The PDK used here is ASAP7 with modified .lib files: the timing, capacitance and power values were changed, while the .lef, .gds and wire RC files are unchanged. All results below are for the modified .lib, and differ from what the original PDK gives.

<file path="src/rtl/issue_scoreboard_if.sv">
// Decode-to-issue and issue-to-execute handshake bundle for issue_scoreboard.
// The master modport is the decode/execute side; slave is the controller.
interface issue_scoreboard_if;
    logic       id_valid;
    logic       id_ready;
    logic [4:0] id_rs;
    logic [4:0] id_rt;
    logic       id_rt_used;
    logic [4:0] id_dest;
    logic       id_reg_write;
    logic [3:0] id_alu_control;
    logic       ex_valid;
    logic       ex_ready;
    logic [3:0] ex_alu_control;
    logic [4:0] ex_dest;
    logic       ex_reg_write;

    modport master (
        output id_valid, id_rs, id_rt, id_rt_used, id_dest, id_reg_write, id_alu_control,
        input  id_ready,
        input  ex_valid, ex_alu_control, ex_dest, ex_reg_write,
        output ex_ready
    );

    modport slave (
        input  id_valid, id_rs, id_rt, id_rt_used, id_dest, id_reg_write, id_alu_control,
        output id_ready,
        output ex_valid, ex_alu_control, ex_dest, ex_reg_write,
        input  ex_ready
    );
endinterface

</file>
<file path="src/rtl/issue_scoreboard.sv">
// Issue controller: busy-register scoreboard, hazard stall, one-entry issue register, flush.
// Optional macro ISSUE_WB_BYPASS_EN lets a same-cycle writeback clear hazards before issue.
module issue_scoreboard #(
    parameter int MAX_INFLIGHT = 4,
    parameter int CNT_W        = 16
) (
    input  logic                 clk,
    input  logic                 rst,
    issue_scoreboard_if.slave    io,
    input  logic                 wb_valid,
    input  logic [4:0]           wb_dest,
    input  logic                 flush,
    output logic [31:0]          busy_mask,
    output logic [CNT_W-1:0]     stall_cycles
);
    localparam int INF_W = 5;

    typedef enum logic [1:0] {
        ST_RUN   = 2'd0,
        ST_STALL = 2'd1,
        ST_FLUSH = 2'd2
    } state_t;

    state_t            state_r;
    state_t            state_next_s;
    logic [31:0]       busy_r;
    logic [INF_W-1:0]  inflight_r;
    logic [CNT_W-1:0]  stall_cycles_r;
    logic              ex_valid_r;
    logic [3:0]        ex_alu_control_r;
    logic [4:0]        ex_dest_r;
    logic              ex_reg_write_r;

    logic [31:0]       wb_clear_mask_s;
    logic [31:0]       set_mask_s;
    logic [31:0]       hazard_busy_s;
    logic [INF_W-1:0]  hazard_inflight_s;
    logic              hazard_s;
    logic              id_ready_s;
    logic              fire_s;
    logic              dest_writes_s;

    // Writeback clear mask; writebacks during a flush or in FLUSH are dropped.
    always_comb begin
        wb_clear_mask_s = 32'd0;
        if (wb_valid && (wb_dest != 5'd0) && busy_r[wb_dest] && !flush && (state_r != ST_FLUSH)) begin
            wb_clear_mask_s = 32'd1 << wb_dest;
        end else begin
            wb_clear_mask_s = 32'd0;
        end
    end

`ifdef ISSUE_WB_BYPASS_EN
    assign hazard_busy_s     = busy_r & ~wb_clear_mask_s;
    assign hazard_inflight_s = inflight_r - {{(INF_W-1){1'b0}}, |wb_clear_mask_s};
`else
    assign hazard_busy_s     = busy_r;
    assign hazard_inflight_s = inflight_r;
`endif

    assign dest_writes_s = io.id_reg_write && (io.id_dest != 5'd0);

    // RAW/WAW hazards plus in-flight capacity; register 0 is never a hazard.
    always_comb begin
        hazard_s = 1'b0;
        if ((io.id_rs != 5'd0) && hazard_busy_s[io.id_rs]) begin
            hazard_s = 1'b1;
        end else if (io.id_rt_used && (io.id_rt != 5'd0) && hazard_busy_s[io.id_rt]) begin
            hazard_s = 1'b1;
        end else if (dest_writes_s && hazard_busy_s[io.id_dest]) begin
            hazard_s = 1'b1;
        end else if (dest_writes_s && (hazard_inflight_s == INF_W'(MAX_INFLIGHT))) begin
            hazard_s = 1'b1;
        end else begin
            hazard_s = 1'b0;
        end
    end

    assign id_ready_s = !rst && ((state_r == ST_RUN) || (state_r == ST_STALL)) && !flush
                        && !hazard_s && (!ex_valid_r || io.ex_ready);
    assign fire_s     = io.id_valid && id_ready_s;
    assign set_mask_s = (fire_s && dest_writes_s) ? (32'd1 << io.id_dest) : 32'd0;

    // Next-state logic for the RUN/STALL/FLUSH controller.
    always_comb begin
        state_next_s = state_r;
        case (state_r)
            ST_RUN: begin
                if (flush) begin
                    state_next_s = ST_FLUSH;
                end else if (io.id_valid && !id_ready_s) begin
                    state_next_s = ST_STALL;
                end else begin
                    state_next_s = ST_RUN;
                end
            end
            ST_STALL: begin
                if (flush) begin
                    state_next_s = ST_FLUSH;
                end else if (fire_s || !io.id_valid) begin
                    state_next_s = ST_RUN;
                end else begin
                    state_next_s = ST_STALL;
                end
            end
            ST_FLUSH: state_next_s = ST_RUN;
            default:  state_next_s = ST_RUN;
        endcase
    end

    // State register and saturating stall counter.
    always_ff @(posedge clk) begin
        if (rst) begin
            state_r        <= ST_RUN;
            stall_cycles_r <= {CNT_W{1'b0}};
        end else begin
            state_r <= state_next_s;
            if ((state_r == ST_STALL) && (stall_cycles_r != {CNT_W{1'b1}})) begin
                stall_cycles_r <= stall_cycles_r + {{(CNT_W-1){1'b0}}, 1'b1};
            end else begin
                stall_cycles_r <= stall_cycles_r;
            end
        end
    end

    // Scoreboard: a set wins over a clear of the same bit; a set plus a clear leaves inflight unchanged.
    always_ff @(posedge clk) begin
        if (rst || flush) begin
            busy_r     <= 32'd0;
            inflight_r <= {INF_W{1'b0}};
        end else begin
            busy_r <= (busy_r & ~wb_clear_mask_s) | set_mask_s;
            case ({|set_mask_s, |wb_clear_mask_s})
                2'b10:   inflight_r <= inflight_r + {{(INF_W-1){1'b0}}, 1'b1};
                2'b01:   inflight_r <= inflight_r - {{(INF_W-1){1'b0}}, 1'b1};
                default: inflight_r <= inflight_r;
            endcase
        end
    end

    // Issue register toward execute; contents hold under backpressure.
    always_ff @(posedge clk) begin
        if (rst) begin
            ex_valid_r       <= 1'b0;
            ex_alu_control_r <= 4'd0;
            ex_dest_r        <= 5'd0;
            ex_reg_write_r   <= 1'b0;
        end else if (flush) begin
            ex_valid_r <= 1'b0;
        end else if (fire_s) begin
            ex_valid_r       <= 1'b1;
            ex_alu_control_r <= io.id_alu_control;
            ex_dest_r        <= io.id_dest;
            ex_reg_write_r   <= io.id_reg_write;
        end else if (ex_valid_r && io.ex_ready) begin
            ex_valid_r <= 1'b0;
        end else begin
            ex_valid_r <= ex_valid_r;
        end
    end

    assign io.id_ready       = id_ready_s;
    assign io.ex_valid       = ex_valid_r;
    assign io.ex_alu_control = ex_alu_control_r;
    assign io.ex_dest        = ex_dest_r;
    assign io.ex_reg_write   = ex_reg_write_r;
    assign busy_mask         = busy_r;
    assign stall_cycles      = stall_cycles_r;
endmodule

</file>
<file path="src/flat_wrapper.sv">
// flat-port wrapper written by rule: the top's interface ports become plain ports
module issue_scoreboard_flat 
#(
    parameter int MAX_INFLIGHT = 4,
    parameter int CNT_W        = 16
)
  (clk, rst, wb_valid, wb_dest, flush, busy_mask, stall_cycles, io_id_valid, io_id_rs, io_id_rt, io_id_rt_used, io_id_dest, io_id_reg_write, io_id_alu_control, io_id_ready, io_ex_valid, io_ex_alu_control, io_ex_dest, io_ex_reg_write, io_ex_ready);
  issue_scoreboard_if io_i ();
  input  logic clk;
  input  logic rst;
  input  logic wb_valid;
  input  logic [4:0] wb_dest;
  input  logic flush;
  output logic [31:0] busy_mask;
  output logic [CNT_W-1:0] stall_cycles;
  input wire logic [$bits(io_i.id_valid)-1:0] io_id_valid;
  input wire logic [$bits(io_i.id_rs)-1:0] io_id_rs;
  input wire logic [$bits(io_i.id_rt)-1:0] io_id_rt;
  input wire logic [$bits(io_i.id_rt_used)-1:0] io_id_rt_used;
  input wire logic [$bits(io_i.id_dest)-1:0] io_id_dest;
  input wire logic [$bits(io_i.id_reg_write)-1:0] io_id_reg_write;
  input wire logic [$bits(io_i.id_alu_control)-1:0] io_id_alu_control;
  output wire logic [$bits(io_i.id_ready)-1:0] io_id_ready;
  output wire logic [$bits(io_i.ex_valid)-1:0] io_ex_valid;
  output wire logic [$bits(io_i.ex_alu_control)-1:0] io_ex_alu_control;
  output wire logic [$bits(io_i.ex_dest)-1:0] io_ex_dest;
  output wire logic [$bits(io_i.ex_reg_write)-1:0] io_ex_reg_write;
  input wire logic [$bits(io_i.ex_ready)-1:0] io_ex_ready;
  assign io_i.id_valid = io_id_valid;
  assign io_i.id_rs = io_id_rs;
  assign io_i.id_rt = io_id_rt;
  assign io_i.id_rt_used = io_id_rt_used;
  assign io_i.id_dest = io_id_dest;
  assign io_i.id_reg_write = io_id_reg_write;
  assign io_i.id_alu_control = io_id_alu_control;
  assign io_id_ready = io_i.id_ready;
  assign io_ex_valid = io_i.ex_valid;
  assign io_ex_alu_control = io_i.ex_alu_control;
  assign io_ex_dest = io_i.ex_dest;
  assign io_ex_reg_write = io_i.ex_reg_write;
  assign io_i.ex_ready = io_ex_ready;
  issue_scoreboard #(.MAX_INFLIGHT(MAX_INFLIGHT), .CNT_W(CNT_W)) u_core (.clk(clk), .rst(rst), .io(io_i), .wb_valid(wb_valid), .wb_dest(wb_dest), .flush(flush), .busy_mask(busy_mask), .stall_cycles(stall_cycles));
endmodule
</file>
<file path="config.mk">
export PLATFORM = asap7
export DESIGN_NAME = issue_scoreboard_flat
export DESIGN_NICKNAME = d
export VERILOG_FILES = /design/src/rtl/issue_scoreboard_if.sv /design/src/rtl/issue_scoreboard.sv /design/src/flat_wrapper.sv
export SDC_FILE = /design/constraint.sdc
export NUM_CORES = 1
export LEC_CHECK = 0
export ABC_CLOCK_PERIOD_IN_PS = 315
export BC_NLDM_LIB_FILES = /design/modified/asap7sc7p5t_AO_RVT_FF_nldm_211120.lib /design/modified/asap7sc7p5t_INVBUF_RVT_FF_nldm_220122.lib /design/modified/asap7sc7p5t_OA_RVT_FF_nldm_211120.lib /design/modified/asap7sc7p5t_SIMPLE_RVT_FF_nldm_211120.lib /design/modified/asap7sc7p5t_SEQ_RVT_FF_nldm_220123.lib
export CORE_ASPECT_RATIO = 0.75
export CORE_MARGIN = 1
export CORE_UTILIZATION = 64
export CORNER = BC
export DETAILED_ROUTE_END_ITERATION = 7
export DONT_BUFFER_PORTS = 1
export PLACE_DENSITY = 0.92
export SLEW_MARGIN = 0
export SYNTH_ARGS = -nofsm -noshare
export SYNTH_HDL_FRONTEND = slang
export SYNTH_SLANG_ARGS = --single-unit
</file>
<file path="constraint.sdc">
# times in ps, capacitances in fF
create_clock -name clk -period 315 [get_ports clk]
set_input_delay 31.5 -clock clk [delete_from_list [all_inputs] [get_ports clk]]
set_output_delay 31.5 -clock clk [all_outputs]
set_load 10 [all_outputs]
</file>
<file path="asap7_excerpts/config.mk">
# Some lines of asap7/config.mk
# A value set with ?= is a default, which the design's own settings replace.
export DONT_USE_CELLS          = *x1p*_ASAP7* *xp*_ASAP7*
export DONT_USE_CELLS          += SDF* ICG*
export IO_PLACER_H             ?= M4
export IO_PLACER_V             ?= M5
export PLACE_DENSITY ?= 0.60
export MIN_ROUTING_LAYER       ?= M2
export MIN_CLK_ROUTING_LAYER   ?= M4
export MAX_ROUTING_LAYER       ?= M7
</file>
<file path="asap7_excerpts/tech.lef">
# Some lines of asap7/lef/asap7_tech_1x_201209.lef
LAYER M2
  TYPE ROUTING ;
  DIRECTION HORIZONTAL ;
  WIDTH 0.018 ;
  PITCH 0.045 0.036 ;
END M2
LAYER M3
  TYPE ROUTING ;
  DIRECTION VERTICAL ;
  PITCH 0.036 ;
  WIDTH 0.018 ;
END M3
LAYER M4
  TYPE ROUTING ;
  DIRECTION HORIZONTAL ;
  PITCH 0.048 ;
  WIDTH 0.024 ;
END M4
LAYER M5
  TYPE ROUTING ;
  DIRECTION VERTICAL ;
  PITCH 0.048 ;
  WIDTH 0.024 ;
END M5
LAYER M6
  TYPE ROUTING ;
  DIRECTION HORIZONTAL ;
  PITCH 0.064 ;
  WIDTH 0.032 ;
END M6
LAYER M7
  TYPE ROUTING ;
  DIRECTION VERTICAL ;
  PITCH 0.064 ;
  WIDTH 0.032 ;
  TYPE ROUTING ;
  DIRECTION VERTICAL ;
END M7
# Some lines of asap7/lef/asap7sc7p5t_28_R_1x_220121a.lef
SITE asap7sc7p5t
  CLASS CORE ;
  SIZE 0.054 BY 0.270 ;
END asap7sc7p5t
</file>
<file path="asap7_excerpts/setRC.tcl">
# Some lines of asap7/setRC.tcl
# Resistance in kohm and capacitance in fF, per um of wire. Final timing uses extracted values instead.
set_layer_rc -layer M2 -resistance 4.62311E-02 -capacitance 1.84542E-01
set_layer_rc -layer M3 -resistance 3.63251E-02 -capacitance 1.53955E-01
set_layer_rc -layer M4 -resistance 2.03083E-02 -capacitance 1.89434E-01
set_layer_rc -layer M5 -resistance 1.93005E-02 -capacitance 1.71593E-01
set_layer_rc -layer M6 -resistance 1.18619E-02 -capacitance 1.76146E-01
set_layer_rc -layer M7 -resistance 1.25311E-02 -capacitance 1.47030E-01
set_wire_rc -signal -resistance 3.23151E-02 -capacitance 1.73323E-01
set_wire_rc -clock -resistance 5.13971E-02 -capacitance 1.44549E-01
</file>
<file path="asap7_excerpts/modified/cells.lib">
/* Modified .lib (not the original ASAP7 values) */
/* Excerpt of the modified library that the flow read. It holds, for a selection of cell families,
   the type with the most total area after synthesis of the first run. Some cells of the worst setup
   path after layout of the first run are included. Delay tables are given for some arcs of that
   path, cut to the rows and columns near its slews and loads. Where several tables fit an arc's
   edges, the slowest sets its delay; tables that set no delay on this path are left out. Further
   tables are examples, with their first few index points only. All files have the units and
   conditions of the first. Everything else is left out. */
/* /design/modified/asap7sc7p5t_AO_RVT_FF_nldm_211120.lib (modified) */
library (asap7sc7p5t_AO_RVT_FF_nldm_211120) {
  delay_model : table_lookup;
  capacitive_load_unit (1,ff);
  leakage_power_unit : "1pW";
  time_unit : "1ps";
  voltage_unit : "1V";
  nom_voltage : 0.77;
  lu_table_template (delay_template_7x7_x1) {
    variable_1 : input_net_transition;
    variable_2 : total_output_net_capacitance;
  }
  cell (AO21x1_ASAP7_75t_R) {
    area : 0.08748;
    leakage_power () {
      value : 64.7919;
    }
    pin (Y) {
      direction : output;
      function : "(A1 * A2) + (B)";
      timing () {
        related_pin : "A1";
        timing_sense : positive_unate;
        timing_type : combinational;
        cell_rise (delay_template_7x7_x1) {
          index_1 ("10, 20");
          index_2 ("1.44, 2.88");
          values ( \
            "11.5916, 14.6372", \
            "12.7109, 15.7888" \
          );
        }
      }
    }
    pin (A1) {
      direction : input;
      capacitance : 0.601408;
    }
    pin (A2) {
      direction : input;
      capacitance : 0.615148;
    }
    pin (B) {
      direction : input;
      capacitance : 0.615429;
    }
  }
}
/* /design/modified/asap7sc7p5t_INVBUF_RVT_FF_nldm_220122.lib (modified) */
library (asap7sc7p5t_INVBUF_RVT_FF_nldm_211120) {
  lu_table_template (delay_template_7x7_x1) {
    variable_1 : input_net_transition;
    variable_2 : total_output_net_capacitance;
  }
  cell (BUFx2_ASAP7_75t_R) {
    area : 0.0729;
    leakage_power () {
      value : 59.1454;
    }
    pin (Y) {
      direction : output;
      function : "A";
      timing () {
        related_pin : "A";
        timing_sense : positive_unate;
        timing_type : combinational;
        cell_rise (delay_template_7x7_x1) {
          index_1 ("5, 10");
          index_2 ("1.44, 2.88");
          values ( \
            "8.72644, 10.2991", \
            "9.775, 11.3437" \
          );
        }
      }
    }
    pin (A) {
      direction : input;
      capacitance : 0.490486;
    }
  }
  cell (INVx1_ASAP7_75t_R) {
    area : 0.04374;
    leakage_power () {
      value : 42.4011;
    }
    pin (Y) {
      direction : output;
      function : "!A";
      timing () {
        related_pin : "A";
        timing_sense : negative_unate;
        timing_type : combinational;
        cell_rise (delay_template_7x7_x1) {
          index_1 ("10, 20, 40, 80");
          index_2 ("1.44, 2.88, 5.76, 11.52, 23.04, 46.08");
          values ( \
            "6.31614, 9.0635, 14.5352, 25.394, 47.0745, 90.5162", \
            "8.31931, 11.5735, 17.0481, 27.8724, 49.5023, 92.921", \
            "11.0781, 15.4373, 22.0382, 33.0341, 54.7505, 97.9272", \
            "14.9689, 20.7799, 29.6664, 42.9793, 64.7723, 107.918" \
          );
        }
      }
    }
    pin (A) {
      direction : input;
      capacitance : 0.717902;
    }
  }
}
/* /design/modified/asap7sc7p5t_OA_RVT_FF_nldm_211120.lib (modified) */
library (asap7sc7p5t_OA_RVT_FF_nldm_211120) {
  lu_table_template (delay_template_7x7_x1) {
    variable_1 : input_net_transition;
    variable_2 : total_output_net_capacitance;
  }
  power_lut_template (power_template_7x7_x1) {
    variable_1 : input_transition_time;
    variable_2 : total_output_net_capacitance;
  }
  cell (OA211x2_ASAP7_75t_R) {
    area : 0.11664;
    leakage_power () {
      value : 83.5012;
    }
    pin (Y) {
      direction : output;
      function : "(A1 * B * C) + (A2 * B * C)";
      internal_power () {
        related_pin : "C";
        when : "(!A1 * A2 * B)";
        rise_power (power_template_7x7_x1) {
          index_1 ("5, 10");
          index_2 ("1.44, 2.88, 5.76");
          values ( \
            "0.198334, 0.203519, 0.211499", \
            "0.196495, 0.201504, 0.209553" \
          );
        }
      }
    }
    pin (A1) {
      direction : input;
      capacitance : 0.568224;
    }
    pin (A2) {
      direction : input;
      capacitance : 0.59894;
    }
    pin (B) {
      direction : input;
      capacitance : 0.458868;
    }
    pin (C) {
      direction : input;
      capacitance : 0.469624;
    }
  }
  cell (OA31x2_ASAP7_75t_R) {
    area : 0.2187;
    pin (Y) {
      direction : output;
      function : "(A1 * B1) + (A2 * B1) + (A3 * B1)";
      timing () {
        related_pin : "B1";
        timing_sense : positive_unate;
        timing_type : combinational;
        when : "(A1 * !A2 * !A3)";
        cell_rise (delay_template_7x7_x1) {
          index_1 ("10, 20, 40");
          index_2 ("1.44, 2.88, 5.76");
          values ( \
            "15.0885, 16.9812, 20.1551", \
            "16.4152, 18.3077, 21.4674", \
            "18.6941, 20.6194, 23.8146" \
          );
        }
      }
    }
    pin (A1) {
      direction : input;
      capacitance : 1.0257;
    }
    pin (A2) {
      direction : input;
      capacitance : 1.03022;
    }
    pin (A3) {
      direction : input;
      capacitance : 1.21662;
    }
    pin (B1) {
      direction : input;
      capacitance : 0.583972;
    }
  }
}
/* /design/modified/asap7sc7p5t_SIMPLE_RVT_FF_nldm_211120.lib (modified) */
library (asap7sc7p5t_SIMPLE_RVT_FF_nldm_250407) {
  lu_table_template (delay_template_7x7) {
    variable_1 : input_net_transition;
    variable_2 : total_output_net_capacitance;
  }
  power_lut_template (power_template_7x7) {
    variable_1 : input_transition_time;
    variable_2 : total_output_net_capacitance;
  }
  cell (AND2x2_ASAP7_75t_R) {
    area : 0.08748;
    cell_leakage_power : 90.4756;
    leakage_power () {
      value : 90.4756;
    }
    pin (Y) {
      direction : output;
      function : "(A * B)";
      timing () {
        related_pin : "A";
        timing_sense : positive_unate;
        timing_type : combinational;
        cell_rise (delay_template_7x7) {
          index_1 ("5, 10, 20");
          index_2 ("1.44, 2.88, 5.76");
          values ( \
            "7.91629, 9.2718, 11.6101", \
            "8.44468, 9.79889, 12.1341", \
            "9.38768, 10.7491, 13.0912" \
          );
        }
      }
    }
    pin (A) {
      direction : input;
      capacitance : 0.497664;
    }
    pin (B) {
      direction : input;
      capacitance : 0.50777;
    }
  }
  cell (FAx1_ASAP7_75t_R) {
    area : 0.20412;
    cell_leakage_power : 119.253;
    leakage_power () {
      value : 119.253;
    }
    pin (CON) {
      direction : output;
      function : "(!A * !B) + (!A * !CI) + (!B * !CI)";
      timing () {
        related_pin : "CI";
        timing_sense : negative_unate;
        timing_type : combinational;
        when : "(A * !B)";
        cell_fall (delay_template_7x7) {
          index_1 ("10, 20");
          index_2 ("0.72, 1.44, 2.88");
          values ( \
            "11.9411, 14.8824, 20.6208", \
            "14.7314, 17.7657, 23.5197" \
          );
        }
      }
    }
    pin (SN) {
      direction : output;
      function : "(A * B * !CI) + (A * !B * CI) + (!A * B * CI) + (!A * !B * !CI)";
    }
    pin (A) {
      direction : input;
      capacitance : 1.67549;
    }
    pin (B) {
      direction : input;
      capacitance : 1.83842;
    }
    pin (CI) {
      direction : input;
      capacitance : 1.35406;
    }
  }
  cell (NAND2x1_ASAP7_75t_R) {
    area : 0.08748;
    cell_leakage_power : 86.1669;
    leakage_power () {
      value : 86.1669;
    }
    pin (Y) {
      direction : output;
      function : "(!A) + (!B)";
      timing () {
        related_pin : "A";
        timing_sense : negative_unate;
        timing_type : combinational;
        cell_rise (delay_template_7x7) {
          index_1 ("5, 10");
          index_2 ("0.72, 1.44, 2.88");
          values ( \
            "5.04071, 6.34218, 8.87204", \
            "6.10609, 7.41533, 9.96242" \
          );
        }
      }
      internal_power () {
        related_pin : "B";
        rise_power (power_template_7x7) {
          index_1 ("5, 10, 20");
          index_2 ("0.72, 1.44");
          values ( \
            "0.357409, 0.390764", \
            "0.325978, 0.354917", \
            "0.314866, 0.332178" \
          );
        }
      }
    }
    pin (A) {
      direction : input;
      capacitance : 1.14372;
    }
    pin (B) {
      direction : input;
      capacitance : 1.14538;
    }
  }
  cell (NOR2x1_ASAP7_75t_R) {
    area : 0.08748;
    cell_leakage_power : 43.1205;
    leakage_power () {
      value : 43.1205;
    }
    pin (Y) {
      direction : output;
      function : "(!A * !B)";
      timing () {
        related_pin : "A";
        timing_sense : negative_unate;
        timing_type : combinational;
        cell_rise (delay_template_7x7) {
          index_1 ("5, 10");
          index_2 ("0.72, 1.44, 2.88");
          values ( \
            "5.35426, 6.84497, 9.76061", \
            "6.316, 7.85429, 10.7845" \
          );
        }
      }
    }
    pin (A) {
      direction : input;
      capacitance : 0.882446;
    }
    pin (B) {
      direction : input;
      capacitance : 0.894394;
    }
  }
  cell (OR3x1_ASAP7_75t_R) {
    area : 0.08748;
    cell_leakage_power : 84.4558;
    leakage_power () {
      value : 84.4558;
    }
    pin (Y) {
      direction : output;
      function : "(A) + (B) + (C)";
    }
    pin (A) {
      direction : input;
      capacitance : 0.647158;
    }
    pin (B) {
      direction : input;
      capacitance : 0.607055;
    }
    pin (C) {
      direction : input;
      capacitance : 0.639805;
    }
  }
  cell (OR4x1_ASAP7_75t_R) {
    area : 0.10206;
    pin (Y) {
      direction : output;
      function : "(A) + (B) + (C) + (D)";
      timing () {
        related_pin : "A";
        timing_sense : positive_unate;
        timing_type : combinational;
        cell_fall (delay_template_7x7) {
          index_1 ("10, 20, 40");
          index_2 ("0.72, 1.44, 2.88, 5.76");
          values ( \
            "22.5216, 25.3716, 30.0233, 37.8633", \
            "25.1993, 28.0354, 32.6824, 40.5288", \
            "30.0279, 32.964, 37.6945, 45.6296" \
          );
        }
      }
    }
    pin (A) {
      direction : input;
      capacitance : 0.650361;
    }
    pin (B) {
      direction : input;
      capacitance : 0.607509;
    }
    pin (C) {
      direction : input;
      capacitance : 0.606211;
    }
    pin (D) {
      direction : input;
      capacitance : 0.624139;
    }
  }
  cell (TIELOx1_ASAP7_75t_R) {
    area : 0.04374;
    cell_leakage_power : 1.59875;
    leakage_power () {
      value : 1.59875;
    }
    pin (L) {
      direction : output;
      function : "0";
    }
  }
  cell (XNOR2x2_ASAP7_75t_R) {
    area : 0.16038;
    cell_leakage_power : 128.123;
    leakage_power () {
      value : 128.123;
    }
    pin (Y) {
      direction : output;
      function : "(A * B) + (!A * !B)";
      timing () {
        related_pin : "A";
        timing_sense : non_unate;
        timing_type : combinational;
        cell_rise (delay_template_7x7) {
          index_1 ("5, 10, 20");
          index_2 ("1.44, 2.88");
          values ( \
            "12.0265, 13.3416", \
            "12.6966, 14.0148", \
            "13.8695, 15.186" \
          );
        }
      }
    }
    pin (A) {
      direction : input;
      capacitance : 0.963194;
    }
    pin (B) {
      direction : input;
      capacitance : 0.902763;
    }
  }
}
/* /design/modified/asap7sc7p5t_SEQ_RVT_FF_nldm_220123.lib (modified) */
library (asap7sc7p5t_SEQ_RVT_FF_nldm_220123) {
  lu_table_template (delay_template_7x7) {
    variable_1 : input_net_transition;
    variable_2 : total_output_net_capacitance;
  }
  power_lut_template (passive_power_template_7x1) {
    variable_1 : input_transition_time;
  }
  cell (DFFHQNx1_ASAP7_75t_R) {
    area : 0.2916;
    leakage_power () {
      value : 182.345;
    }
    pin (QN) {
      direction : output;
      function : "IQN";
      timing () {
        related_pin : "CLK";
        timing_sense : non_unate;
        timing_type : rising_edge;
        cell_fall (delay_template_7x7) {
          index_1 ("5, 10");
          index_2 ("0.72, 1.44, 2.88, 5.76");
          values ( \
            "22.8769, 25.4102, 29.5115, 35.8021", \
            "23.9597, 26.4951, 30.5974, 36.8873" \
          );
        }
      }
    }
    pin (CLK) {
      direction : input;
      capacitance : 0.454149;
      internal_power () {
        when : "(!D * !QN)";
        fall_power (passive_power_template_7x1) {
          index_1 ("5, 10, 20");
          values ( \
            "0.620447, 0.615439, 0.610982" \
          );
        }
      }
    }
    pin (D) {
      direction : input;
      capacitance : 0.540574;
    }
    ff (IQN,IQNN) {
      clocked_on : "CLK";
      next_state : "!D";
    }
  }
}
</file>
The following results are with the modified .lib, not the original.
Word level (Yosys, flattened, before mapping)
Cells that the tools add are included.

storage, ports and cells
  flip-flop bits (word level) = 66
  bits of input ports = 32
  output and inout port bits = 60
  logic and storage cells = 89

operators by class
  add/subtract/negate cells = 3
  order comparisons = 4
  equality and inequality tests = 6
  shift operators = 2
  multiplexer cells = 22
  bitwise operators = 4
  reductions and logical operators = 40

operators by type and width
  operator                                                     count
  two-way mux 32 bit                                           2
  OR reduction 32 bit                                          2
  left shift 1 x 5 -> 32 bit (first input constant)            2
  bitwise AND 32 bit                                           1
  inverter 32 bit                                              1
  OR 32 bit                                                    1
  less-than comparator 5 x 6 -> 1 bit (second input constant)  4
  binary-select mux 1 bit (select 5 bit)                       4
  nonzero test 5 bit                                           4
  logical AND 1 bit                                            19
  adder 16 x 1 -> 16 bit (second input constant)               1
  inequality test 16 bit (second input constant)               1
  two-way mux 1 bit                                            12
  case mux 5 bit (2 select lines)                              1
  logical NOT 1 bit                                            6
  adder 5 x 1 -> 5 bit (second input constant)                 1
  == test 5 x 3 -> 1 bit (second input constant)               1
  subtractor 5 x 1 -> 5 bit (second input constant)            1
  == test 2 x 1 -> 1 bit (second input constant)               2
  logical OR 1 bit                                             4
  two-way mux 2 bit                                            2
  case mux 2 bit (2 select lines)                              1
  nonzero test 2 bit                                           2
  == test 2 bit (second input constant)                        1
  5 further kinds                                              5

Depth between registers and ports, before layout
Gate-level depths: netlist of the first run.

  depth in word-level cells = 16
  gate-level depth with buffers = 15

Worst setup path before layout of the first run
Ideal clock, no wire load.

  path kind = in2reg
  start point = input wb_dest[1]
  end point = register u_core.inflight_r[3], in the netlist u_core.hazard_inflight_s[3]
  data arrival time = 255.7 ps
  required time = 304.4 ps
  path slack = 48.8 ps
  cell stages on the path = 15
  path through = BUFx3 AND2x2 BUFx2 AND2x2 OR4x1 AO21x1 AO33x2 BUFx2 OA31x2 FAx1 INVx1 FAx1 OR4x1 OA221x2 AO21x1

on the way
  word-level cells in the longest chain between the ends = 9
  elaborated cells between the ends (all ways) = 14
  those cells by class = 2 x eq/ne; 1 x shift; 4 x mux; 7 x reduce/logical

RTL lines
  what                                                                                 line                     source
  start: declaration                                                                   flat_wrapper.sv:12       input logic [4:0] wb_dest;
  binary-select mux 1 bit (select 5 bit) / nonzero test 5 bit (equally long branches)  issue_scoreboard.sv:46   if (wb_valid && (wb_dest != 5'd0) && busy_r[wb_dest] && !flush && (state_r != ST_FLUSH)) begin
  two-way mux 1 bit (implied by the code) / logical AND 1 bit (equally long branches)  issue_scoreboard.sv:46
  logical AND 1 bit (3 in a row)                                                       issue_scoreboard.sv:46
  two-way mux 32 bit *                                                                 issue_scoreboard.sv:46
  OR reduction 32 bit *                                                                issue_scoreboard.sv:133  case ({|set_mask_s, |wb_clear_mask_s})
  == test 2 x 1 -> 1 bit / == test 2 bit (equally long branches)                       issue_scoreboard.sv:133
  case mux 5 bit (2 select lines) / nonzero test 2 bit (equally long branches)         n/a
  end signal: assignment                                                               issue_scoreboard.sv:134  2'b10: inflight_r <= inflight_r + {{(INF_W-1){1'b0}}, 1'b1};
  end signal: assignment                                                               issue_scoreboard.sv:135  2'b01: inflight_r <= inflight_r - {{(INF_W-1){1'b0}}, 1'b1};
  end signal: assignment                                                               issue_scoreboard.sv:136  default: inflight_r <= inflight_r;
  end: declaration                                                                     issue_scoreboard.sv:27   logic [INF_W-1:0] inflight_r;

Every way passes the cells marked *; elsewhere a longest branch is shown, timed or not. The select of a mux whose other input is x is not followed.
A chain may end at the register's enable or synchronous reset.

Worst setup path in the final report of the first run
  start point = register u_core.busy_r[20], in the netlist u_core.busy_mask[20]
  end point = register u_core.inflight_r[3], in the netlist u_core.hazard_inflight_s[3]

on the way
  word-level cells in the longest chain between the ends = 15
  elaborated cells between the ends (all ways) = 30
  those cells by class = 2 x eq/ne; 14 x mux; 14 x reduce/logical

RTL lines
  what                                                                          line                     source
  start: declaration                                                            issue_scoreboard.sv:26   logic [31:0] busy_r;
  start signal: assignment                                                      issue_scoreboard.sv:132  busy_r <= (busy_r & ~wb_clear_mask_s) | set_mask_s;
  binary-select mux 1 bit (select 5 bit)                                        issue_scoreboard.sv:70   end else if (dest_writes_s && hazard_busy_s[io.id_dest]) begin
  two-way mux 1 bit (implied by the code)                                       issue_scoreboard.sv:70
  logical AND 1 bit                                                             issue_scoreboard.sv:70
  two-way mux 1 bit                                                             issue_scoreboard.sv:70
  two-way mux 1 bit                                                             issue_scoreboard.sv:68   end else if (io.id_rt_used && (io.id_rt != 5'd0) && hazard_busy_s[io.id_rt]) begin
  two-way mux 1 bit                                                             issue_scoreboard.sv:66   if ((io.id_rs != 5'd0) && hazard_busy_s[io.id_rs]) begin
  logical NOT 1 bit                                                             issue_scoreboard.sv:80   && !hazard_s && (!ex_valid_r || io.ex_ready);
  logical AND 1 bit (2 in a row)                                                issue_scoreboard.sv:80
  logical AND 1 bit                                                             issue_scoreboard.sv:81   assign fire_s = io.id_valid && id_ready_s;
  logical AND 1 bit                                                             issue_scoreboard.sv:82   assign set_mask_s = (fire_s && dest_writes_s) ? (32'd1 << io.id_dest) : 32'd0;
  two-way mux 32 bit                                                            issue_scoreboard.sv:82
  OR reduction 32 bit                                                           issue_scoreboard.sv:133
  == test 2 x 1 -> 1 bit / == test 2 bit (equally long branches)                issue_scoreboard.sv:133
  case mux 5 bit (2 select lines) / nonzero test 2 bit (equally long branches)  n/a

Parallel ways exist; a longest one is shown, timed or not. The select of a mux whose other input is x is not followed.

The excerpt's cells in the synthesized netlist of the first run
instances and area
  library cell      count  area (um2)
  DFFHQNx1          65     18.954
  OA211x2           51     5.949
  NAND2x1           65     5.686
  AND2x2            47     4.112
  INVx1             94     4.112
  AO21x1            43     3.762
  BUFx2             42     3.062
  OR3x1             29     2.537
  OR4x1             15     1.531
  NOR2x1            10     0.875
  OA31x2            4      0.875
  XNOR2x2           4      0.642
  FAx1              2      0.408
  TIELOx1           1      0.044
  other types (24)  163    20.295
  total             635    72.842

Worst setup path after layout of the first run, arc by arc
Extracted parasitics: loads include the wires, and delays are computed at the effective capacitance, not at the whole load.

launch
  path kind = reg2reg
  clock arrival at the launching flip-flop = 29.6 ps

arc by arc
  library cell  timing arc  edge in and out  input wire delay (ps)  slew at the input (ps)  load capacitance (fF)  cell delay (ps)  output arrival (ps)
  DFFHQNx1      CLK -> QN   rise -> fall     0.0                    10.0                    1.46                   26.5             56.2
  INVx1         A -> Y      fall -> rise     0.1                    12.4                    15.18                  29.7             85.9
  OA21x2        A1 -> Y     rise -> rise     4.9                    73.3                    0.60                   18.5             109.4
  AO221x1       B1 -> Y     rise -> rise     0.0                    5.4                     1.99                   16.0             125.3
  AO21x1        A1 -> Y     rise -> rise     0.1                    13.0                    2.71                   14.5             139.9
  AO33x2        B3 -> Y     rise -> rise     0.3                    14.8                    6.69                   24.1             164.3
  OA31x2        B1 -> Y     rise -> rise     1.7                    22.2                    4.87                   20.6             186.6
  FAx1          CI -> CON   rise -> fall     0.3                    13.9                    1.63                   16.7             203.6
  INVx1         A -> Y      fall -> rise     0.1                    24.3                    2.20                   10.6             214.4
  FAx1          CI -> CON   rise -> fall     0.2                    13.9                    1.99                   18.2             232.8
  OR4x1         A -> Y      fall -> fall     0.1                    27.7                    2.62                   33.6             266.5
  OA221x2       A2 -> Y     fall -> fall     0.3                    20.3                    0.69                   20.0             286.8
  AO21x1        B -> Y      fall -> fall     0.1                    5.5                     0.69                   11.2             298.1

at the end point
  data arrival time = 298.1 ps
  required time = 341.8 ps
  path slack = 43.7 ps

The following results are with the modified .lib, not the original.
==> summary.md, run 1 <==
| Metric | Value |
|---|---|
| Clk slew on worst S/H paths | between 10 and 15 ps |
| CP required | 342 ps |
| Worst skew pair latency | 30 ps |
| Min cycle time layout | 271 ps |
| Crit Path Class | flop to flop |
| DR vias/cell | 8.95 |
| Area grow syn2layout | 1.26% |
| Quantity of gates resized following cts | 0 |
| Setup Fix Bufs, Post-CTS | 0 |
| Period utilization | 86.1% |
| Total congestion overflow | 0 |
| Post-Syn Area per Cell | 0.115 µm² |
| WL/cell | 2.77 µm |
| Most used flip-flop cell after synthesis | DFFHQNx1 |
| Vias in the first global route | 5361 |
| Placed Area | 72.1 µm² |
| Layout Nets | approximately 650 |
| Hold Crit Depth | 1 |
| CP endpoint | u_core.hazard_inflight_s[3] |
| Mapped Cells | 635 |
| FF+latch count, synth | 65 |
| R2R Path End | u_core.hazard_inflight_s[3] |
| DR iter-0 viols | 187 |
| R2R Setup Slk | 44 ps |
| Syn Nets | approximately 670 |
| Clock skew | 2.08 ps |
| Post-synth cell types | 38 |
| GP Congestion | 0.717 |
| Synth top area share | between 20% and 30% |
| Hold Crit Class | input port to flop |
| Final Instance Area | 73.8 µm² |
| RSZ-0062 raised after global routing | false |
| Pwr Density | roughly 8000 nW/µm² |
| Root Buffer | BUFx4 |
| Max-slew headroom | approximately 65% |
| CP arrival | 298 ps |
| DRC Markers | 0 |
| Fmax | 3690 MHz |
| Die width | 14.3 µm |
| Maxcap violations | 0 |
| Inserted Clock Buffers | 9 |
| Final TNS setup | 0 ps |
| Final ANT Viol Nets | 0 |
| Via count | 6102 |
| Worst Max-Slew Pin Slew | approximately 110 ps |
| Final setup vio count | 0 |
| Main area contributors after synthesis | DFFHQNx1 26%, OA211x2 8.2%, NAND2x1 7.8% |
| DIE AREA | 161 µm² |
| Die Ht | 11.2 µm |
| Share of cells above drive strength 1 | between 20% and 30% |
| Most frequent cells after synthesis | 94 x INVx1, 65 x DFFHQNx1, 65 x NAND2x1, 51 x OA211x2, 47 x AND2x2 |
| R2R cell count | 12 |
| Syn. warnings | 1 |
| Async S/R FF share, synth | 0% |
| Cell row count | 33 |
| Mapped Area | 72.8 µm² |
| CTS tree | built |
| Fillers | roughly 550 |
| Max-slew violation count | 0 |
| Post-synth top area cell | DFFHQNx1 |
| Worst r2r src | u_core.busy_mask[20] |
| Static Leak | 45.2 nW |
| CTS Buffer Depth | 2 |
| Core Area | ~110 µm² |
| H-tree depth | 3 |
| Clock sinks | 65 |
| Worst vdd ir | 0.00246 V |
| Crit path capture type | flop |
| I/O Buffers | 0 |
| Crit Path Max Fanout | 5 |
| Crit. Startpoint | u_core.busy_mask[20] |
| Antenna diodes | 0 |
| Starting density of the core | 66.7% |
| Total detailed-routing wirelength | 1.89 mm |
| Total Routing Usage GR | 14.1% |
| Tot Pwr | 0.000603 W |
| Seq/Total Area, Yosys | between 20% and 30% |
| Final hold violations | 0 |
| Detailed placement HPWL | around 1.5 mm |
| Boundary Pins | 92 |
| Outcome | complete, no violations |
| Count leader, synth | INVx1 |
| Crit path launch type | flop |
| First-pass GRT wire length | approximately 2.9 mm |
| DRT Pass-1 Iters | 4 |
| Largest net degree at the start of global routing | 32 |
==> through the flow <==
stage          instances  util [%]  hold WS (ps)  setup WS, ps
6_report             682      67.5          7.19          43.7
3_5_place_dp         664      66.0          28.5          47.1
5_1_grt              682      67.5          5.77          37.0
4_1_cts              682      67.5          7.34          48.6
3_3_place_gp         664      66.0          27.9          52.5
2_1_floorplan        635         -          25.6          48.8
==> routing by layer <==
metal | up-vias | share of wire, % | global-route usage, % | wire, µm
M7 | - | 0 | 0 | 0
M6 | 0 | 0 | 0 | 0
M5 | 4 | 6.0 | 4.84 | 114
M4 | 133 | 21 | 7.34 | 391
M3 | 703 | 43 | 26.2 | 812
M2 | 3108 | 30 | 30.7 | 570
M1 | 2154 | - | - | -
==> report_power, final <==
part | leakage, nW | internal [W] | switching, W
Combinational | 31.4 | 0.0000425 | 0.0000671
Clock | 0.800 | 0.000118 | 0.000102
Sequential | 13.0 | 0.000270 | 0.00000292
==> registers in the layout, indices dropped and copies added, names as in the netlist <==
| name | count |
|---|---|
| u_core.hazard_inflight_s | 5 |
| u_core.stall_cycles | 16 |
| u_core.busy_mask | 31 |
| u_core.state_r | 2 |
| u_core.io.ex_reg_write | 1 |
| u_core.io.ex_valid | 1 |
| u_core.io.ex_alu_control | 4 |
| u_core.io.ex_dest | 5 |
==> cells in the final DEF (no fill, tap or decap), types with 2 or more instances in the layout <==
| master | instances |
|---|---|
| OA33x2 | 4 |
| AND4x1 | 8 |
| NAND2x1 | 65 |
| DFFHQNx1 | 65 |
| AO211x2 | 2 |
| AO221x1 | 5 |
| NOR3x1 | 3 |
| INVx1 | 94 |
| AO22x1 | 15 |
| XNOR2x2 | 4 |
| AOI211x1 | 20 |
| AO31x2 | 3 |
| FAx1 | 2 |
| OA21x2 | 7 |
| BUFx3 | 14 |
| BUFx2 | 4 |
| INVx2 | 3 |
| OAI22x1 | 2 |
| OR4x1 | 15 |
| AND2x2 | 47 |
| AO21x1 | 43 |
| OR2x2 | 7 |
| AOI221x1 | 5 |
| OAI21x1 | 11 |
| NOR2x1 | 10 |
| AND3x1 | 34 |
| INVx3 | 2 |
| OA31x2 | 4 |
| OR3x1 | 29 |
| AOI21x1 | 20 |
| BUFx4 | 9 |
| BUFx4f | 3 |
| OA211x2 | 51 |
==> worst min path at each step <==
stage / start / end
6_report: io_id_reg_write / u_core.io.ex_reg_write
5_1_grt: io_id_alu_control[0] / u_core.io.ex_alu_control[0]
4_1_cts: io_id_alu_control[3] / u_core.io.ex_alu_control[3]
3_5_place_dp: u_core.state_r[1] / u_core.state_r[1]
3_3_place_gp: u_core.state_r[1] / u_core.state_r[1]
2_1_floorplan: u_core.state_r[1] / u_core.state_r[1]
==> worst max-delay path, cell delays in order, from the launching register on <==
cell and delay, ps:
DFFHQNx1 27, INVx1 30, OA21x2 19, AO221x1 16, AO21x1 14, AO33x2 24, OA31x2 21, FAx1 17
INVx1 11, FAx1 18, OR4x1 34, OA221x2 20, AO21x1 11
==> area by class of cell <==
cell class / instances / area (µm²) / area share, %
sequential: 65 / 19.0 / 25.7
multi-input combinational: 421 / 45.6 / 61.9
tie: 1 / 0.0437 / 0.0593
clock inverter: 2 / 0.146 / 0.198
tap: 66 / 1.92 / 2.61
inverter: 97 / 4.29 / 5.81
clock buffer: 13 / 1.34 / 1.82
timing repair buffer: 17 / 1.44 / 1.96
==> cell families after synthesis <==
| family | Yosys count | share of synthesized area, % |
|---|---|---|
| AOI/OAI and AO/OA | 194 | 33.7 |
| xor gates and xnor gates | 4 | 0.881 |
| adders and majority gates | 2 | 0.560 |
| buffers and inverters | 148 | 11.3 |
| DFF | 65 | 26.0 |
| other | 1 | 0.0600 |
| and+or+nand+nor | 221 | 27.5 |
==> repair_timing <==
action                                  4_1_cts  5_1_grt
hold buffers                                  3        0
endpoints found under the hold margin         5        0
endpoints found under the setup margin        0        0
No activity file was read; power rests on OpenSTA's default activity.
==> run 2, diff against run 1 <==
--- a/config.mk
+++ b/config.mk
@@ -13,7 +13,7 @@
 export CORNER = BC
 export DETAILED_ROUTE_END_ITERATION = 7
 export DONT_BUFFER_PORTS = 1
-export PLACE_DENSITY = 0.92
+export PLACE_DENSITY = 0.82
 export SLEW_MARGIN = 0
 export SYNTH_ARGS = -nofsm -noshare
 export SYNTH_HDL_FRONTEND = slang
The following results are with the modified .lib, not the original.
==> run 2 against run 1 <==
- die area stayed put
- total power is 1.7% lower
- flip-flop and latch count stayed put
- cell count is 0.29% higher
- fmax is 0.63% higher
- combinational power hardly changed
- sequential power hardly changed
- clock skew is 0.30 ps lower
- setup slack better by 1.7 ps
- register-to-register slack better by 2 ps
- worst hold slack better by 0.39 ps
- critical endpoint unchanged
- largest power group unchanged
==> summary.md, run 2 (synthesized netlist as in run 1, its figures left out) <==
| Metric | Value |
|---|---|
| Via count | between 5000 and 6000 |
| DR iter-0 viols | roughly 190 |
| Max-slew headroom | 66.2% |
| CP arrival | 296 ps |
| Hold WS | 7.58 ps |
| Core Area | 109 µm² |
| Outcome | complete, no violations |
| Final setup vio count | 0 |
| Final TNS setup | 0 ps |
| Cell row count | 33 |
| Crit Path Class | flop to flop |
| Static Leak | 45.3 nW |
| Final hold violations | 0 |
| Period utilization | 85.6% |
| Most frequent cells in the layout | 94 x INVx1, 65 x NAND2x1, 65 x DFFHQNx1 |
| Total congestion overflow | 0 |
| Commonest non-fill, non-tap cell in the layout | INVx1 |
| Root Buffer | BUFx4 |
| Worst vdd ir | 0.00247 V |
| Crit path capture type | flop |
| Combinational cell fraction of total power | 18.4% |
| DIE AREA | 161 µm² |
| Max reg flops | 31 |
| Share of cells above drive strength 1 | 27.2% |
| Maxcap violations | 0 |
| Clock sinks | 65 |
| Worst Max-Slew Pin Slew | 108 ps |
| Starting density of the core | between 60% and 70% |
| GP Congestion | roughly 0.69 |
| Clk pwr share | 35.5% |
| Inserted Clock Buffers | 9 |
| Hold buffer count at cts | 3 |
| Hold Crit Class | input port to flop |
| Largest net degree at the start of global routing | 32 |
| Boundary Pins | 92 |
| Antenna diodes | 0 |
| Setup Fix Bufs, Post-CTS | 0 |
| CTS tree | built |
| Cell family with the largest share of critical-path delay | compound AO/OA/AOI/OAI gates |
| Reg power frac | a little under half |
| WL/cell | 2.73 µm |
| First-pass GRT wire length | 2.83 mm |
| Quantity of gates resized following cts | 0 |
| Slowest CP cell | OR4x1 |
| Vias in the first global route | 5296 |
| Min cycle time layout | 270 ps |
| H-tree depth | 3 |
| Total detailed-routing wirelength | around 1.9 mm |
| Fin cells | between 600 and 700 |
| Detailed placement HPWL | between 1 and 1.5 mm |
| Worst skew pair latency | between 20 and 30 ps |
| Placed Area | 72.2 µm² |
| Switching part of the total power | 28.8% |
| Area grow syn2layout | 1.40% |
| P_int | 0.000422 W |
| Layout Nets | 648 |
| Clock skew | between 1.5 and 2 ps |
| RSZ-0062 raised after global routing | false |
| I/O Buffers | 0 |
| Fmax | approximately 3700 MHz |
| Pwr Density | 8020 nW/µm² |
| Max-slew violation count | 0 |
| DRT Pass-1 Iters | 4 |
| Final Instance Area | ~74 µm² |
| CP required | 341 ps |
| Crit Path Max Fanout | 5 |
| Pre-CTS setup slack | 49.2 ps |
| Clk slew on worst S/H paths | 10 ps |
| DRC Markers | 0 |
| Die Ht | 11.2 µm |
| Die width | 14.3 µm |
| CP cell instances | INVx1 -> OA211x2 -> OR3x1 -> AO21x1 -> AO33x2 -> OA31x2 -> FAx1 -> INVx1 -> FAx1 -> OR4x1 -> OA221x2 -> AO21x1 |
| Final ANT Viol Nets | 0 |
| Total Routing Usage GR | between 10% and 20% |
| Critical path's largest stage delay | 34 ps |
| Net Sw Power | 0.000171 W |
| CTS Buffer Depth | 2 |
| Buf+Inv Stages, Crit Path | 2 |
| Crit path launch type | flop |
| Fin worst setup slack | approximately 45 ps |
| Placed Cells | 666 |
| DR vias/cell | 8.74 |
## run 2: worst paths after layout
| check | depth (start not counted) | from | slack [ps] | to |
|---|---|---|---|---|
| hold / removal | 2 | flush | 8 | u_core.state_r[1] |
| setup reg to reg | 12 | u_core.busy_mask[12] | 45 | u_core.hazard_inflight_s[3] |
| hold reg to reg | 1 | u_core.state_r[1] | 28 | u_core.state_r[0] |
| setup / recovery | 12 | u_core.busy_mask[12] | 45 | u_core.hazard_inflight_s[3] |
## run 2: worst reg2reg max path, stage delays in order, from the launching register on
cell and delay (ps):
DFFHQNx1 28, INVx1 31, OA211x2 22, OR3x1 14
AO21x1 14, AO33x2 25, OA31x2 23, FAx1 17
INVx1 10, FAx1 18, OR4x1 34, OA221x2 20
AO21x1 11
## run 2: layout make-up
type                       count  area (µm²)
sequential                    65        19.0
fill                         628        35.4
inverter                      97        4.29
clock inverter                 3       0.190
multi-input combinational    421        45.6
tap                           66        1.92
clock buffer                  12        1.22
tie                            1      0.0437
timing repair buffer          19        1.62
## run 2: power groups by stage
stage	combinational, W	clock [W]	sequential [W]
final	0.000109	0.000210	0.000273
after floorplan	0.000121	0	0.000280
after global routing	0.000113	0.000219	0.000273
after global placement	0.000105	0	0.000280
after detailed placement	0.000106	0	0.000280
after CTS	0.000108	0.000210	0.000273
## run 2: metal layers
metal	up-vias	track usage (%)	wire length [µm]
M1	2158	-	-
M2	3087	31.3	607
M3	618	25.9	785
M4	111	7.80	371
M5	2	4.12	96
M6	0	0	2
M7	-	0	0
## run 2: per-stage QoR
step           total power [W]  util, %
6_report              0.000592     67.6
3_3_place_gp          0.000386     66.1
3_5_place_dp          0.000387     66.1
4_1_cts               0.000591     67.6
5_1_grt               0.000605     67.6
2_1_floorplan         0.000401        -
==> run 3, diff against run 2 <==
--- a/config.mk
+++ b/config.mk
@@ -5,6 +5,7 @@
 export SDC_FILE = /design/constraint.sdc
 export NUM_CORES = 1
 export LEC_CHECK = 0
+export ABC_AREA = 1
 export ABC_CLOCK_PERIOD_IN_PS = 315
 export BC_NLDM_LIB_FILES = /design/modified/asap7sc7p5t_AO_RVT_FF_nldm_211120.lib /design/modified/asap7sc7p5t_INVBUF_RVT_FF_nldm_220122.lib /design/modified/asap7sc7p5t_OA_RVT_FF_nldm_211120.lib /design/modified/asap7sc7p5t_SIMPLE_RVT_FF_nldm_211120.lib /design/modified/asap7sc7p5t_SEQ_RVT_FF_nldm_220123.lib
 export CORE_ASPECT_RATIO = 0.75
The following results are with the modified .lib, not the original.
==> run 3 against run 2 <==
- synthesized cell count up 1.9%
- final area is 3.0% higher
- critical endpoint is now u_core.hazard_inflight_s[2]
- register-to-register slack better by 6 ps
- core utilization grew 2.0 points
- clock power increased by 31%
- synthesized area is 0.44% lower
- clock-buffer cell count fell by 1
- fmax grew 2.3%
- clock skew is 0.61 ps higher
- wire length fell by 0.21%
- highest routed layer unchanged
- critical path depth up 1
- non-clock buffer count rose by 12
==> summary.md, run 3 <==
| Metric | Value |
|---|---|
| Worst vdd ir | 0.00383 V |
| Clock sinks | 65 |
| First-pass GRT wire length | 2.79 mm |
| GP Congestion | 0.661 |
| Vias in the first global route | 5152 |
| Clk pwr share | a little over two fifths |
| Count leader, synth | INVx1 |
| Period utilization | 83.7% |
| Max-slew violation count | 0 |
| Seq/Total Area, Yosys | 26.1% |
| Worst skew pair latency | about 32 ps |
| M2 wire length | between 600 and 700 µm |
| Crit path launch type | flop |
| Hold Crit Class | input port to flop |
| Antenna diodes | 0 |
| Hold WS | 2.34 ps |
| Final TNS setup | 0 ps |
| DR vias/cell | between 8 and 9 |
| Setup Fix Bufs, Post-CTS | 0 |
| Reg power frac | 42.7% |
| M3 wire length | ~790 µm |
| Final setup vio count | 0 |
| Async S/R FF share, synth | 0% |
| Crit Path Class | flop to flop |
| Fin worst setup slack | 51.4 ps |
| CTS Buffer Depth | 2 |
| Syn. warnings | 1 |
| Tot Pwr | approximately 0.00064 W |
| Layout Nets | 687 |
| Hold Path Origin | io_id_alu_control[3] |
| WL/cell | 2.57 µm |
| Max-slew headroom | 75.8% |
| M4 routed WL | about 320 µm |
| H-tree depth | 3 |
| Slowest CP cell | FAx1 |
| DRT Pass-1 Iters | 4 |
| Net Sw Power | 0.000188 W |
| Starting density of the core | 66.4% |
| Quantity of gates resized following cts | 0 |
| Post-Syn Area per Cell | approximately 0.11 µm² |
| Final hold violations | 0 |
| CP arrival | approximately 290 ps |
| Fmax | 3790 MHz |
| Boundary Pins | 92 |
| Worst r2r src | u_core.busy_mask[21] |
| Synth top area share | 26.1% |
| P_int | 0.000448 W |
| Root Buffer | BUFx4 |
| Commonest non-fill, non-tap cell in the layout | INVx1 |
| Crit. Startpoint | u_core.busy_mask[21] |
| Post-synth cell types | 36 |
| Post-synth top area cell | DFFHQNx1 |
| Area grow syn2layout | 4.93% |
| Main area contributors after synthesis | DFFHQNx1 26%, OA21x2 12%, AND3x1 8.8% |
| Most frequent cells in the layout | 92 x INVx1, 88 x OA21x2, 73 x AND3x1 |
| Largest net degree at the start of global routing | 38 |
| CP required | about 340 ps |
| Share of cells above drive strength 1 | 28.7% |
| Static Leak | ~50 nW |
| Cell row count | 33 |
| Mapped Cells | 647 |
| Most frequent cells after synthesis | 92 x INVx1, 88 x OA21x2, 73 x AND3x1, 65 x DFFHQNx1 |
| Pre-CTS setup slack | 53.1 ps |
| Pwr Density | 8360 nW/µm² |
| Switching part of the total power | 29.6% |
| Crit Path Max Fanout | 17 |
| RSZ-0062 raised after global routing | false |
| DR iter-0 viols | 176 |
| Combinational cell fraction of total power | 14.0% |
| Total Routing Usage GR | 14.0% |
| DIE AREA | roughly 160 µm² |
| Hold buffer count at cts | 3 |
| Final core occ | 69.7% |
| CP cell instances | INVx1 -> BUFx3 -> AO22x1 -> OA21x2 -> OR3x1 -> NAND2x2 -> AND2x4 -> NOR2x1 -> FAx1 -> INVx1 -> FAx1 -> AOI21x1 -> OA21x2 |
| Syn Nets | 681 |
| Critical path's largest stage delay | 50 ps |
| Via count | between 5000 and 6000 |
| Total detailed-routing wirelength | 1.86 mm |
| Outcome | complete, no violations |
| Total congestion overflow | 0 |
| Worst Max-Slew Pin Slew | 77.4 ps |
| Final ANT Viol Nets | 0 |
| Crit path capture type | flop |
| Max reg flops | 31 |
| Detailed placement HPWL | 1.45 mm |
| Die Ht | 11.2 µm |
| Most used flip-flop cell after synthesis | DFFHQNx1 |
| FF+latch count, synth | 65 |
| CTS tree | built |
| I/O Buffers | 0 |
| DRC Markers | 0 |
| Clock skew | 2.39 ps |
| Die width | approximately 14 µm |
| Maxcap violations | 0 |
| Mapped Area | 72.5 µm² |
| Core Area | 109 µm² |
| Inserted Clock Buffers | 9 |
| Clk slew on worst S/H paths | 12 ps |
| Min cycle time layout | between 200 and 300 ps |
-- run 3: changes by cell type after synthesis, moves of 30 or more --
cell     previous run  this run
NOR2x1             10        42
OA21x2              7        88
OA211x2            51         0
OAI21x1            11        42
AND3x1             34        73
NAND2x1            65        35
-- run 3: cell families after synthesis --
kind of cell               synth area share (%)
AOI/OAI and AO/OA                          34.0
other                                    0.0603
buffers and inverters                      10.5
and+or+nand+nor                            28.6
xor gates and xnor gates                  0.241
adders and majority gates                 0.563
DFF                                        26.1
-- run 3: path summary, 6_finish.rpt --
kind	endpoint	slack [ps]	cells past startpoint
worst max-delay path	u_core.hazard_inflight_s[2]	51	13
worst min-delay path	u_core.io.ex_alu_control[3]	2	1
worst max register to register	u_core.hazard_inflight_s[2]	51	13
worst min register to register	u_core.stall_cycles[13]	26	1
-- run 3: power groups by stage --
| stage | clock network, W | logic, W | registers [W] |
|---|---|---|---|
| 6_report | 0.000275 | 0.0000891 | 0.000271 |
| 5_1_grt | 0.000285 | 0.0000920 | 0.000271 |
| 4_1_cts | 0.000275 | 0.0000882 | 0.000271 |
| 3_5_place_dp | 0 | 0.0000865 | 0.000280 |
| 3_3_place_gp | 0 | 0.0000856 | 0.000279 |
| 2_1_floorplan | 0 | 0.000100 | 0.000279 |
-- run 3: per-layer routing --
metal	track usage, %	vias up	part of all wire, %
M3	24.9	529	43
M7	0	-	0
M1	-	2189	-
M4	6.42	111	17
M6	0	0	0.11
M5	5.21	2	6.2
M2	32.1	3007	34
-- run 3: cell type report --
type,count,area [µm²]
Multi-Input combinational cell,444,45.9
Fill cell,590,33.1
Sequential cell,65,19.0
Inverter,101,4.62
Timing Repair Buffer,31,2.67
Tap cell,66,1.92
Clock buffer,11,1.47
Clock inverter,5,0.467
Tie cell,1,0.0437
-- run 3: worst max-delay path: cells and delay by family (launching register included) --
kind                     cells  cell delay (ps)
AND/OR/NAND/NOR              4               68
adder cells (fa/ha/maj)      2               74
AO/OA/AOI/OAI                4               47
buffers and inverters        3               29
flip-flops                   1               32
-- run 3: per-stage QoR --
stage / instance area [µm²] / std cells
2_1_floorplan: 72.5 / 647
3_3_place_gp: 73.9 / 705
3_5_place_dp: 73.9 / 705
4_1_cts: 76.1 / 724
5_1_grt: 76.1 / 724
6_report: 76.1 / 724
